`src/rtl/hazard_stall_ctrl_if.sv`:
```
// Control bundle between the hazard/stall controller and the pipeline datapath.
// master = datapath side (drives decode info), slave = controller side.
interface hazard_stall_ctrl_if #(
  parameter int register_addr = 5,
  parameter int CNT_WIDTH     = 16
);
  logic                     mem_r_pip;
  logic [register_addr-1:0] wb_addr_pip;
  logic [register_addr-1:0] rs_id;
  logic [register_addr-1:0] rt_id;
  logic                     rt_used_id;
  logic                     mdu_start_id;
  logic                     branch_taken_ex;
  logic                     pc_en;
  logic                     if_id_en;
  logic                     id_ex_en;
  logic                     if_id_flush;
  logic                     id_ex_flush;
  logic                     ex_mem_flush;
  logic                     mdu_busy;
  logic [CNT_WIDTH-1:0]     stall_cnt;
  logic [CNT_WIDTH-1:0]     flush_cnt;

  modport master (
    output mem_r_pip, wb_addr_pip, rs_id, rt_id, rt_used_id, mdu_start_id, branch_taken_ex,
    input  pc_en, if_id_en, id_ex_en, if_id_flush, id_ex_flush, ex_mem_flush, mdu_busy,
           stall_cnt, flush_cnt
  );

  modport slave (
    input  mem_r_pip, wb_addr_pip, rs_id, rt_id, rt_used_id, mdu_start_id, branch_taken_ex,
    output pc_en, if_id_en, id_ex_en, if_id_flush, id_ex_flush, ex_mem_flush, mdu_busy,
           stall_cnt, flush_cnt
  );
endinterface

```
`src/rtl/hazard_stall_ctrl.sv`:
```
// Load-use stall, taken-branch flush and MDU freeze control for the 5-stage pipeline.
// Optional perf counters (stall_cnt/flush_cnt) are built when HAZARD_PERF_CNT_EN is defined.
module hazard_stall_ctrl #(
  parameter int register_addr = 5,
  parameter int MDU_LATENCY   = 4,
  parameter int CNT_WIDTH     = 16
) (
  input logic                clk,
  input logic                rst,
  hazard_stall_ctrl_if.slave bus
);
  localparam int CW = $clog2(MDU_LATENCY) + 1;
  localparam logic [CW-1:0]            CNT_LOAD = (MDU_LATENCY > 1) ? CW'(MDU_LATENCY - 2) : '0;
  localparam logic [register_addr-1:0] ZERO_REG = '0;

  typedef enum logic {RUN, MDU_BUSY} state_t;

  state_t        state_q, state_d;
  logic [CW-1:0] cnt_q, cnt_d;
  logic          load_use;
  logic          pc_en, if_id_en, id_ex_en;
  logic          if_id_flush, id_ex_flush, ex_mem_flush, mdu_busy;

  // r0 is hardwired zero, so a load targeting it never creates a dependency.
  assign load_use = bus.mem_r_pip && (bus.wb_addr_pip != ZERO_REG) &&
                    ((bus.wb_addr_pip == bus.rs_id) ||
                     (bus.rt_used_id && (bus.wb_addr_pip == bus.rt_id)));

  // NOTE: non-blocking assignments in clocked blocks so every flop samples pre-edge values.
  always_ff @(posedge clk or posedge rst) begin
    if (rst) begin
      state_q <= RUN;
      cnt_q   <= '0;
    end else begin
      state_q <= state_d;
      cnt_q   <= cnt_d;
    end
  end

  // NOTE: every output of this block gets a default first; a missed branch would infer a latch.
  always_comb begin
    state_d      = state_q;
    cnt_d        = cnt_q;
    pc_en        = 1'b1;
    if_id_en     = 1'b1;
    id_ex_en     = 1'b1;
    if_id_flush  = 1'b0;
    id_ex_flush  = 1'b0;
    ex_mem_flush = 1'b0;
    mdu_busy     = 1'b0;

    if (rst) begin
      pc_en        = 1'b0;
      if_id_en     = 1'b0;
      id_ex_en     = 1'b0;
      if_id_flush  = 1'b1;
      id_ex_flush  = 1'b1;
      ex_mem_flush = 1'b1;
    end else begin
      unique case (state_q)
        RUN: begin
          if (bus.branch_taken_ex) begin
            // Wrong-path instructions in IF/ID and ID/EX are squashed; PC loads the target.
            if_id_flush = 1'b1;
            id_ex_flush = 1'b1;
          end else if (load_use) begin
            pc_en       = 1'b0;
            if_id_en    = 1'b0;
            id_ex_flush = 1'b1;
          end else if (bus.mdu_start_id && (MDU_LATENCY > 1)) begin
            // The MDU op enters EX this cycle; the busy phase covers its remaining cycles.
            state_d = MDU_BUSY;
            cnt_d   = CNT_LOAD;
          end
        end
        MDU_BUSY: begin
          pc_en        = 1'b0;
          if_id_en     = 1'b0;
          id_ex_en     = 1'b0;
          ex_mem_flush = 1'b1;
          mdu_busy     = 1'b1;
          if (cnt_q == '0) state_d = RUN;
          else             cnt_d   = cnt_q - 1'b1;
        end
        default: state_d = RUN;
      endcase
    end
  end

  assign bus.pc_en        = pc_en;
  assign bus.if_id_en     = if_id_en;
  assign bus.id_ex_en     = id_ex_en;
  assign bus.if_id_flush  = if_id_flush;
  assign bus.id_ex_flush  = id_ex_flush;
  assign bus.ex_mem_flush = ex_mem_flush;
  assign bus.mdu_busy     = mdu_busy;

`ifdef HAZARD_PERF_CNT_EN
  logic [CNT_WIDTH-1:0] stall_q, flush_q;

  // Saturating counters: they stick at all-ones rather than wrapping.
  always_ff @(posedge clk or posedge rst) begin
    if (rst) begin
      stall_q <= '0;
      flush_q <= '0;
    end else begin
      if (!pc_en && (stall_q != '1))
        stall_q <= stall_q + 1'b1;
      if ((state_q == RUN) && bus.branch_taken_ex && (flush_q != '1))
        flush_q <= flush_q + 1'b1;
    end
  end

  assign bus.stall_cnt = stall_q;
  assign bus.flush_cnt = flush_q;
`else
  assign bus.stall_cnt = {CNT_WIDTH{1'b0}};
  assign bus.flush_cnt = {CNT_WIDTH{1'b0}};
`endif

endmodule

```
`src/flat_wrapper.sv`:
```
// flat-port wrapper written by rule: the top's interface ports become plain ports
module hazard_stall_ctrl_flat 
#(
  parameter int register_addr = 5,
  parameter int MDU_LATENCY   = 4,
  parameter int CNT_WIDTH     = 16
)
  (clk, rst, bus_mem_r_pip, bus_wb_addr_pip, bus_rs_id, bus_rt_id, bus_rt_used_id, bus_mdu_start_id, bus_branch_taken_ex, bus_pc_en, bus_if_id_en, bus_id_ex_en, bus_if_id_flush, bus_id_ex_flush, bus_ex_mem_flush, bus_mdu_busy, bus_stall_cnt, bus_flush_cnt);
  hazard_stall_ctrl_if #(.register_addr(register_addr), .CNT_WIDTH(CNT_WIDTH)) bus_i ();
  input logic clk;
  input logic rst;
  input wire logic [$bits(bus_i.mem_r_pip)-1:0] bus_mem_r_pip;
  input wire logic [$bits(bus_i.wb_addr_pip)-1:0] bus_wb_addr_pip;
  input wire logic [$bits(bus_i.rs_id)-1:0] bus_rs_id;
  input wire logic [$bits(bus_i.rt_id)-1:0] bus_rt_id;
  input wire logic [$bits(bus_i.rt_used_id)-1:0] bus_rt_used_id;
  input wire logic [$bits(bus_i.mdu_start_id)-1:0] bus_mdu_start_id;
  input wire logic [$bits(bus_i.branch_taken_ex)-1:0] bus_branch_taken_ex;
  output wire logic [$bits(bus_i.pc_en)-1:0] bus_pc_en;
  output wire logic [$bits(bus_i.if_id_en)-1:0] bus_if_id_en;
  output wire logic [$bits(bus_i.id_ex_en)-1:0] bus_id_ex_en;
  output wire logic [$bits(bus_i.if_id_flush)-1:0] bus_if_id_flush;
  output wire logic [$bits(bus_i.id_ex_flush)-1:0] bus_id_ex_flush;
  output wire logic [$bits(bus_i.ex_mem_flush)-1:0] bus_ex_mem_flush;
  output wire logic [$bits(bus_i.mdu_busy)-1:0] bus_mdu_busy;
  output wire logic [$bits(bus_i.stall_cnt)-1:0] bus_stall_cnt;
  output wire logic [$bits(bus_i.flush_cnt)-1:0] bus_flush_cnt;
  assign bus_i.mem_r_pip = bus_mem_r_pip;
  assign bus_i.wb_addr_pip = bus_wb_addr_pip;
  assign bus_i.rs_id = bus_rs_id;
  assign bus_i.rt_id = bus_rt_id;
  assign bus_i.rt_used_id = bus_rt_used_id;
  assign bus_i.mdu_start_id = bus_mdu_start_id;
  assign bus_i.branch_taken_ex = bus_branch_taken_ex;
  assign bus_pc_en = bus_i.pc_en;
  assign bus_if_id_en = bus_i.if_id_en;
  assign bus_id_ex_en = bus_i.id_ex_en;
  assign bus_if_id_flush = bus_i.if_id_flush;
  assign bus_id_ex_flush = bus_i.id_ex_flush;
  assign bus_ex_mem_flush = bus_i.ex_mem_flush;
  assign bus_mdu_busy = bus_i.mdu_busy;
  assign bus_stall_cnt = bus_i.stall_cnt;
  assign bus_flush_cnt = bus_i.flush_cnt;
  hazard_stall_ctrl #(.register_addr(register_addr), .MDU_LATENCY(MDU_LATENCY), .CNT_WIDTH(CNT_WIDTH)) u_core (.clk(clk), .rst(rst), .bus(bus_i));
endmodule
```
`config.mk`:
```
export PLATFORM = asap7
export DESIGN_NAME = hazard_stall_ctrl_flat
export DESIGN_NICKNAME = d
export VERILOG_FILES = /design/src/rtl/hazard_stall_ctrl_if.sv /design/src/rtl/hazard_stall_ctrl.sv /design/src/flat_wrapper.sv
export SDC_FILE = /design/constraint.sdc
export NUM_CORES = 1
export LEC_CHECK = 0
export ABC_AREA = 1
export ABC_CLOCK_PERIOD_IN_PS = 180
export BUFFER_PORTS_ARGS = -buffer_cell BUFx2_ASAP7_75t_R
export CORE_MARGIN = 2
export CORE_UTILIZATION = 43
export CORNER = BC
export DETAILED_ROUTE_END_ITERATION = 7
export HOLD_SLACK_MARGIN = 15.0
export PLACE_DENSITY = 0.82
export REMOVE_ABC_BUFFERS = 1
export SLEW_MARGIN = 0
export SYNTH_ARGS = -nofsm -noshare
export SYNTH_HDL_FRONTEND = slang
export SYNTH_SLANG_ARGS = --single-unit
```
`constraint.sdc`:
```
# times in ps, capacitances in fF
create_clock -name clk -period 180 [get_ports clk]
set_input_delay 0 -clock clk [delete_from_list [all_inputs] [get_ports clk]]
set_output_delay 0 -clock clk [all_outputs]
set_load 1 [all_outputs]
```
==> results by group, run 1 <==
Run status
  • Outcome: finished clean

Floorplanning
  • Die Y: 9.02 microns
  • Die Wd: 9.02 microns
  • Rows: 17
  • Placeable Area: 22.6 sq um
  • Ports: 60
  • Die area: 81.3 sq um
  • Initial Utilization: 0.480

Timing
  • Clock skew: 0.935 ps
  • Max Freq: 5.79 GHz
  • Final Hold Viols: 0
  • Period utilization: 0.960
  • Setup TNS: 0 ps
  • Slew Limit Headroom: 0.870
  • Setup-failing EPs final: 0
  • Min Tclk post-route: 173 ps
  • Fin worst setup slack: 7.15 ps
  • Slew @ Worst Pin: 41.6 ps
  • Final Max Tran Viols: 0
  • RSZ-0062 raised after global routing: no

Clock tree
  • CTS tree: done
  • Setup bufs post-CTS: 0
  • Clk Latency, worst-skew pair: 25 ps
  • Num CTS Buffers: 3
  • Clock buffer depth: 2
  • Cts hold-fix bufs: 4
  • Clk pin slew, worst setup/hold paths: 7 ps
  • CTS H-tree lvls: 1
  • Clock sink count: 4
  • Post_cts resized: 0
  • Root buf cell: BUFx2

Worst setup path
  • Critical path required time: 191 ps
  • CP Class: flip-flop to flip-flop
  • Worst Path Max Fanout: 4
  • Critical path launch point type: flip-flop
  • Crit end category: flip-flop
  • Arr. time, crit path: 184 ps
  • Reg2reg setup slack: 7 ps

Layout
  • Final Instance Area: 13.5 sq um
  • ANT cells: 0
  • Fraction of layout cells with a size suffix above 1: 0.426
  • Footprint of the multi-input gates: 6.09 sq um
  • Non-filler cells in the finished layout: 175
  • Area growth from synthesis to layout: 25.2%
  • Commonest cells after routing, fill and taps aside: BUFx2 (34), TIELOx1 (32), INVx1 (11)
  • Most common cell after layout, fill and taps aside: BUFx2
  • Fillers: 143
  • Seq. cell area: 1.52 sq um
  • Final nets: 164

Global routing
  • Largest net degree at the start of global routing: 6
  • Tot GR Track Use: 0.0430
  • Total grt overflow: 0
  • Vias in the first global route: 841
  • First-pass GRT wire length: 430 microns

Yosys
  • Avg Inst Size Synth: 0.104 sq um
  • Mapped Area: 10.8 sq um
  • Sequential area share after synthesis: 0.140
  • Yosys reg bits: 4
  • Netlist cell types: 23
  • Yosys top cell area share: 0.222
  • Largest cells by area after synthesis: BUFx2 (22%), DFFASRHQNx1 (14%), XOR2x2 (10%)
  • Synthesized instance count: 104
  • Synth area leader: BUFx2
  • Ys Warns: 1

Job
  • Max-Cap Viols: 0

Placed design
  • Number of port buffers: 27
  • Pre-CTS setup slack: 8.41 ps
  • GP Congestion: 0.495
  • DP HPWL: 266 microns
  • Placed Cells: 168
  • Area post-placement: 13.0 sq um

Route
  • DR DRC count: 0
  • Wirelength per Cell: 1.55 microns
  • Post-route ant nets: 0
  • Via-per-instance ratio: 4.44
  • WL final: 272 microns
  • Iter 0 DRT Violations: 7
  • Vias: 777
  • First drt pass iteration count: 2

Power
  • Peak supply drop: 10.2 mV
  • Power Density: 22700 mW/mm^2
  • Leak: 6.95 nW

Min path
  • HP Class: primary input to flip-flop
worst max-delay path, cell delays in order (launching register included):
cell	delay, ps
DFFASRHQNx1	55
NOR2x2	15
AO21x2	16
AND3x2	24
INVx2	6
AOI21x1	17
NAND2x1	13
NAND2x2	10
per-layer routing:
metal	wire, microns	GRT usage	part of all wire	vias up
M7	0	0	0	-
M6	0	0	0	0
M5	15	0.0135	0.055	0
M4	59	0.0498	0.22	24
M3	117	0.0840	0.43	79
M2	80	0.0657	0.29	356
M1	-	-	-	318
report_power, final:
group | switching, mW | total (mW) | internal [mW]
logic | 0.112 | 0.206 | 0.0939
registers | 0.0124 | 0.0658 | 0.0534
clock network | 0.0135 | 0.0354 | 0.0219
total | 0.138 | 0.307 | 0.169
area by class of cell:
type | instances | area share
timing repair buffer | 33 | 0.180
multi-input combinational | 50 | 0.450
sequential | 4 | 0.112
clock buffer | 3 | 0.0161
inverter | 15 | 0.0527
tie | 36 | 0.116
tap | 34 | 0.0732
Yosys cell counts:
cell         instances
AND3x2               1
AOI21x1              3
INVx2                4
OAI21x1              4
OR2x2                1
TIELOx1              1
TIEHIx1              1
NAND2x2              2
NAND3x1              3
OA21x2               2
BUFx2               33
NOR3x1               1
DFFASRHQNx1          4
NOR2x2               2
OR4x2                1
XOR2x2               7
AO21x2               1
XNOR2x2              3
INVx1               11
NOR2x1               8
XOR2x1               2
AO21x1               4
NAND2x1              5
metrics by stage:
stage / hold slack (ps) / total power [mW] / utilization
global placement: 12.3 / 0.267 / 0.578
floorplan: -12.8 / 0.216 / -
detailed placement: 12.9 / 0.271 / 0.578
global route: 24.2 / 0.322 / 0.601
CTS: 22.1 / 0.308 / 0.601
finish: 21.5 / 0.307 / 0.601
flip-flops by register name, summed over array words and instances, names as in the netlist:
signal	cells
u_core.cnt_q	3
u_core.state_q	1
cells by family after synthesis:
logic type	share of synthesized area
xor gates and xnor gates	0.181
AOI/OAI and AO/OA	0.136
DFF	0.140
buffers and inverters	0.288
and+or+nand+nor	0.247
other	0.00809
final timing paths:
kind	startpoint	endpoint	depth (start not counted)
max in group asynchronous	rst	u_core.cnt_q[2]	6
min in group asynchronous	rst	u_core.state_q	6
hold reg to reg	u_core.cnt_q[0]	u_core.cnt_q[0]	2
setup / recovery	u_core.state_q	u_core.cnt_q[2]	7
hold / removal	bus_mem_r_pip	u_core.cnt_q[0]	6
setup reg to reg	u_core.state_q	u_core.cnt_q[2]	7
Power figures use the tool's default switching activity.
==> run 2: changes to the inputs <==
--- a/config.mk
+++ b/config.mk
@@ -15,7 +15,9 @@
 export HOLD_SLACK_MARGIN = 15.0
 export PLACE_DENSITY = 0.82
 export REMOVE_ABC_BUFFERS = 1
+export SETUP_SLACK_MARGIN = 50.0
 export SLEW_MARGIN = 0
 export SYNTH_ARGS = -nofsm -noshare
 export SYNTH_HDL_FRONTEND = slang
 export SYNTH_SLANG_ARGS = --single-unit
+export TNS_END_PERCENT = 30
==> results by group, run 2 (same netlist as run 1, synthesis figures left out) <==
Floorplanning
  • Rows: 17 (unchanged)
  • Die Wd: 9.02 microns (unchanged)
  • Initial Utilization: 0.480 (unchanged)
  • Die Y: 9.02 microns (unchanged)
  • Placeable Area: 22.6 sq um (unchanged)
  • Ports: 60 (unchanged)
  • Die area: 81.3 sq um (unchanged)

Timing
  • Max Freq: 6.11 GHz (+5.7%)
  • Slew @ Worst Pin: 41.9 ps (+0.308 ps)
  • Setup-failing EPs final: 0 (unchanged)
  • Min Tclk post-route: 164 ps (-9.28 ps)
  • Period utilization: 0.909 (-0.0516)
  • Clock skew: 0.936 ps (+0.00109 ps)
  • Setup TNS: 0 ps (unchanged)
  • RSZ-0062 raised after global routing: yes
  • Final Hold Viols: 0 (unchanged)
  • Slew Limit Headroom: 0.869 (-0.000964)
  • Final Max Tran Viols: 0 (unchanged)

Power
  • Peak supply drop: 10.2 mV (+0.71%)
  • Total power: 0.318 mW (+3.5%)
  • Leak: 7.20 nW (+3.5%)
  • Power Density: 23100 mW/mm^2 (+2.0%)

Clock tree
  • Clock sink count: 4 (unchanged)
  • CTS tree: done
  • Clk pin slew, worst setup/hold paths: 7 ps (about the same)
  • Clock buffer depth: 2 (unchanged)
  • Clk Latency, worst-skew pair: 25 ps (about the same)
  • Root buf cell: BUFx2
  • CTS H-tree lvls: 1 (unchanged)
  • Num CTS Buffers: 3 (unchanged)

Worst setup path
  • Critical Path Source: u_core.state_q
  • R2R Path Start: u_core.state_q
  • Most used cell, CP: INVx2
  • Reg2Reg Capture Point: u_core.cnt_q[1]
  • Reg2Reg Depth: 7 (unchanged)
  • Max stage delay on crit path: 55 ps (about the same)
  • Family with the most delay on the worst path: simple AND/OR/NAND/NOR gates
  • Critical path required time: 191 ps (about the same)
  • Worst Path Max Fanout: 4 (unchanged)
  • CP max stage cell: DFFASRHQNx1
  • Critical path depth: 7 (unchanged)
  • Buffer and inverter count on the worst path: 2 (+1)
  • Crit end category: flip-flop
  • CP Cell Sequence: INVx2, OR2x2, AND3x4, INVx2, AOI21x1, NAND2x1, NAND2x2
  • Critical path launch point type: flip-flop
  • CP Class: flip-flop to flip-flop
  • Arr. time, crit path: 175 ps (-9 ps)
  • Worst setup endpoint: u_core.cnt_q[1]
  • Reg2reg setup slack: 16 ps (+9 ps)

Layout
  • Top reg by flops: u_core.cnt_q
  • Fillers: 141 (-1.4%)
  • Max reg flops: 3 (unchanged)
  • Final nets: 165 (+0.61%)
  • Most common cell after layout, fill and taps aside: BUFx2
  • Largest regs: u_core.cnt_q: 3 flops, u_core.state_q: 1 flops
  • Area growth from synthesis to layout: 27.1%
  • ANT cells: 0 (unchanged)
  • Fraction of layout cells with a size suffix above 1: 0.430 (+0.00405)
  • Commonest cells after routing, fill and taps aside: BUFx2 (33), TIELOx1 (32), INVx1 (11)

Route
  • First drt pass iteration count: 2 (unchanged)
  • Wirelength per Cell: 1.56 microns (+0.16%)
  • Via-per-instance ratio: 4.42 (-0.44%)
  • DR DRC count: 0 (unchanged)
  • Iter 0 DRT Violations: 3 (-4)
  • WL final: 274 microns (+0.74%)
  • Vias: 778 (+0.13%)
  • Post-route ant nets: 0 (unchanged)

Global routing
  • First-pass GRT wire length: 435 microns (+1.2%)
  • Tot GR Track Use: 0.0433 (+0.000265)
  • Total grt overflow: 0 (unchanged)
  • Vias in the first global route: 852 (+1.3%)
  • Largest net degree at the start of global routing: 6 (unchanged)

Job
  • Max-Cap Viols: 0 (unchanged)

Placed design
  • Number of port buffers: 27 (unchanged)
  • DP HPWL: 266 microns (unchanged)
  • GP Congestion: 0.495 (unchanged)

Min path
  • HP Class: primary input to asynchronous set/reset pin

Run status
  • Outcome: finished clean
[run 2: changes by cell type in the layout (fill, tap and decap cells not counted)]
cell    delta
AND3x2     -1
BUFx3      +2
AND3x4     +1
BUFx2      -1
[run 2: worst register-to-register path, delay by kind of cell, from the launching register on]
| family | cells | stage delay, ps |
|---|---|---|
| flip-flops | 1 | 55 |
| AO/OA/AOI/OAI | 1 | 17 |
| AND/OR/NAND/NOR | 4 | 60 |
| buffers and inverters | 2 | 17 |
[run 2: layout make-up]
class | count | area, sq um | area share
clock buffer | 3 | 0.219 | 0.0159
inverter | 15 | 0.714 | 0.0520
multi-input combinational | 50 | 6.20 | 0.451
sequential | 4 | 1.52 | 0.110
tap | 34 | 0.991 | 0.0721
tie | 36 | 1.57 | 0.115
timing repair buffer | 34 | 2.54 | 0.185
[run 2: repair_timing]
item	CTS	global route
pin swaps	4	7
endpoints found under the setup margin	10	10
hold buffers	3	0
setup buffers	2	0
gates resized for setup	1	0
hold endpoints to repair	6	0
[run 2: worst min path at each step]
stage                     slack (ps)  cells after the start  from         endpoint
after CTS                         18                      5   rst  u_core.cnt_q[0]
final                             19                      5   rst   u_core.state_q
after floorplan                  -13                      1   rst  u_core.cnt_q[0]
after global placement            12                      2   rst  u_core.cnt_q[0]
after global routing              20                      5   rst  u_core.cnt_q[0]
after detailed placement          13                      2   rst  u_core.cnt_q[0]
[run 2: routing by layer]
layer	vias up	GRT usage	wire [microns]
M7	-	0	0
M6	0	0	0
M5	0	0.0135	15
M4	24	0.0498	59
M3	81	0.0844	117
M2	353	0.0666	81
M1	320	-	-
[run 2: per-stage QoR]
step	setup slack (ps)	hold slack, ps	std cells	instance area [sq um]	utilization
4_1_cts	17.5	17.6	176	13.7	0.610
3_3_place_gp	13.4	12.3	168	13.0	0.578
5_1_grt	12.0	20.2	176	13.7	0.610
6_report	16.4	19.0	176	13.7	0.610
3_5_place_dp	8.41	12.9	168	13.0	0.578
2_1_floorplan	5.54	-12.8	105	9.90	-
[run 2: power by group]
group	internal, mW	total, mW	switching (mW)
combinational	0.103	0.217	0.114
clock	0.0219	0.0354	0.0135
sequential	0.0534	0.0659	0.0125
total	0.178	0.318	0.140
==> run 3: changes to the inputs <==
--- a/config.mk
+++ b/config.mk
@@ -6,7 +6,7 @@
 export NUM_CORES = 1
 export LEC_CHECK = 0
 export ABC_AREA = 1
-export ABC_CLOCK_PERIOD_IN_PS = 180
+export ABC_CLOCK_PERIOD_IN_PS = 187
 export BUFFER_PORTS_ARGS = -buffer_cell BUFx2_ASAP7_75t_R
 export CORE_MARGIN = 2
 export CORE_UTILIZATION = 43
==> constraint.sdc (replaced) <==
# times in ps, capacitances in fF
create_clock -name clk -period 187 [get_ports clk]
set_input_delay 0 -clock clk [delete_from_list [all_inputs] [get_ports clk]]
set_output_delay 0 -clock clk [all_outputs]
set_load 1 [all_outputs]
==> results by group, run 3 (same netlist as run 1, synthesis figures left out) <==
Run status
  • Outcome: finished clean

Global routing
  • Largest net degree at the start of global routing: 6 (unchanged)
  • Total grt overflow: 0 (unchanged)
  • Vias in the first global route: 872 (+2.3%)
  • First-pass GRT wire length: 441 microns (+1.4%)
  • Tot GR Track Use: 0.0440 (+0.000726)

Timing
  • Fin worst setup slack: 21.0 ps (+4.56 ps)
  • Setup-failing EPs final: 0 (unchanged)
  • WHS: 18.2 ps (-0.837 ps)
  • Clock skew: 0.867 ps (-0.0696 ps)
  • Final Max Tran Viols: 0 (unchanged)
  • Max Freq: 6.02 GHz (-1.5%)
  • Period utilization: 0.888 (-0.0210)
  • RSZ-0062 raised after global routing: yes
  • Slew @ Worst Pin: 32.2 ps (-9.73 ps)
  • Setup TNS: 0 ps (unchanged)
  • Final Hold Viols: 0 (unchanged)
  • Min Tclk post-route: 166 ps (+2.44 ps)
  • Slew Limit Headroom: 0.899 (+0.0304)

Layout
  • Max reg flops: 3 (unchanged)
  • Final Instance Area: 13.8 sq um (+0.42%)
  • Fraction of layout cells with a size suffix above 1: 0.430 (unchanged)
  • Most common cell after layout, fill and taps aside: BUFx2
  • ANT cells: 0 (unchanged)
  • Fillers: 140 (-0.71%)
  • Commonest cells after routing, fill and taps aside: BUFx2 (33), TIELOx1 (32), INVx1 (11)
  • Non-filler cells in the finished layout: 176 (unchanged)
  • Area growth from synthesis to layout: 27.6%
  • Largest regs: u_core.cnt_q: 3 flops, u_core.state_q: 1 flops
  • Top reg by flops: u_core.cnt_q
  • Core Util, Final: 0.612 (+0.00259)
  • Final nets: 165 (unchanged)

Clock tree
  • CTS H-tree lvls: 1 (unchanged)
  • CTS tree: done
  • Root buf cell: BUFx2
  • Clk pin slew, worst setup/hold paths: 7 ps (about the same)
  • Clk Latency, worst-skew pair: 25 ps (about the same)
  • Num CTS Buffers: 3 (unchanged)
  • Clock sink count: 4 (unchanged)
  • Clock buffer depth: 2 (unchanged)

Floorplanning
  • Ports: 60 (unchanged)
  • Rows: 17 (unchanged)
  • Die Wd: 9.02 microns (unchanged)
  • Placeable Area: 22.6 sq um (unchanged)
  • Initial Utilization: 0.480 (unchanged)
  • Die Y: 9.02 microns (unchanged)
  • Die area: 81.3 sq um (unchanged)

Route
  • First drt pass iteration count: 1 (-1)
  • Via-per-instance ratio: 4.46 (+0.90%)
  • Wirelength per Cell: 1.58 microns (+1.5%)
  • Vias: 785 (+0.90%)
  • WL final: 278 microns (+1.5%)
  • Iter 0 DRT Violations: 0 (-3)
  • Post-route ant nets: 0 (unchanged)
  • DR DRC count: 0 (unchanged)

Placed design
  • GP Congestion: 0.496 (+0.12%)
  • DP HPWL: 260 microns (-2.2%)
  • Area post-placement: 12.9 sq um (-0.67%)
  • Pre-CTS setup slack: 10.4 ps (+1.96 ps)
  • Placed Cells: 167 (-0.60%)
  • Number of port buffers: 27 (unchanged)

Worst setup path
  • Reg2Reg Depth: 8 (+1)
  • Crit end category: flip-flop
  • Critical path launch point type: flip-flop
  • CP Class: flip-flop to flip-flop
  • Arr. time, crit path: 177 ps (+3 ps)
  • Critical path required time: 198 ps (+7 ps)
  • Reg2Reg Capture Point: u_core.cnt_q[1]
  • R2R Path Start: u_core.state_q
  • Reg2reg setup slack: 21 ps (+5 ps)
  • Worst Path Max Fanout: 4 (unchanged)

Power
  • Leak: 7.21 nW (+0.15%)
  • Total power: 0.313 mW (-1.7%)
  • Peak supply drop: 8.06 mV (-21%)
  • Power Density: 22700 mW/mm^2 (-2.1%)

Min path
  • HP Class: primary input to asynchronous set/reset pin

Job
  • Max-Cap Viols: 0 (unchanged)
-- run 3: cell count changes in the layout (fill, tap and decap cells not counted) --
cell    previous run  this run
BUFx6f             0         1
BUFx3              4         3
-- run 3: worst max-delay path: stages, from the launching register on --
cell         delay, ps
DFFASRHQNx1         44
BUFx6f              18
NOR2x2               8
AO21x2              14
AND3x4              21
INVx2                6
AOI21x1             18
NAND2x1             13
NAND2x2              8
-- run 3: repair_timing --
item	in CTS	in global routing
resized for setup	1	0
pin swaps	5	0
hold buffers	3	0
endpoints found under the hold margin	6	0
setup endpoints to repair	10	10
setup buffers	3	0
-- run 3: area by class of cell --
| class | instances | area (sq um) | area share |
|---|---|---|---|
| timing repair buffer | 34 | 2.60 | 0.188 |
| sequential | 4 | 1.52 | 0.110 |
| tap | 34 | 0.991 | 0.0718 |
| inverter | 15 | 0.714 | 0.0517 |
| tie | 36 | 1.57 | 0.114 |
| multi-input combinational | 50 | 6.20 | 0.449 |
| clock buffer | 3 | 0.219 | 0.0158 |
-- run 3: per-layer routing --
metal | wire length [microns] | track usage
M7 | 0 | 0
M6 | 0 | 0
M5 | 17 | 0.0130
M4 | 53 | 0.0503
M3 | 118 | 0.0828
M2 | 89 | 0.0722
-- run 3: how the worst max path moves through the flow --
| stage | from | endpoint | slack, ps | depth (start not counted) |
|---|---|---|---|---|
| 2_1_floorplan | u_core.state_q | u_core.cnt_q[1] | 13 | 7 |
| 3_3_place_gp | u_core.state_q | u_core.cnt_q[2] | 15 | 7 |
| 3_5_place_dp | u_core.state_q | u_core.cnt_q[2] | 10 | 7 |
| 4_1_cts | u_core.state_q | u_core.cnt_q[1] | 22 | 8 |
| 5_1_grt | u_core.state_q | u_core.cnt_q[1] | 16 | 8 |
| 6_report | u_core.state_q | u_core.cnt_q[1] | 21 | 8 |
-- run 3: power by group --
group	switching (mW)	total [mW]	internal, mW
logic	0.116	0.220	0.104
registers	0.00786	0.0592	0.0514
clock network	0.0126	0.0336	0.0211
total	0.136	0.313	0.177
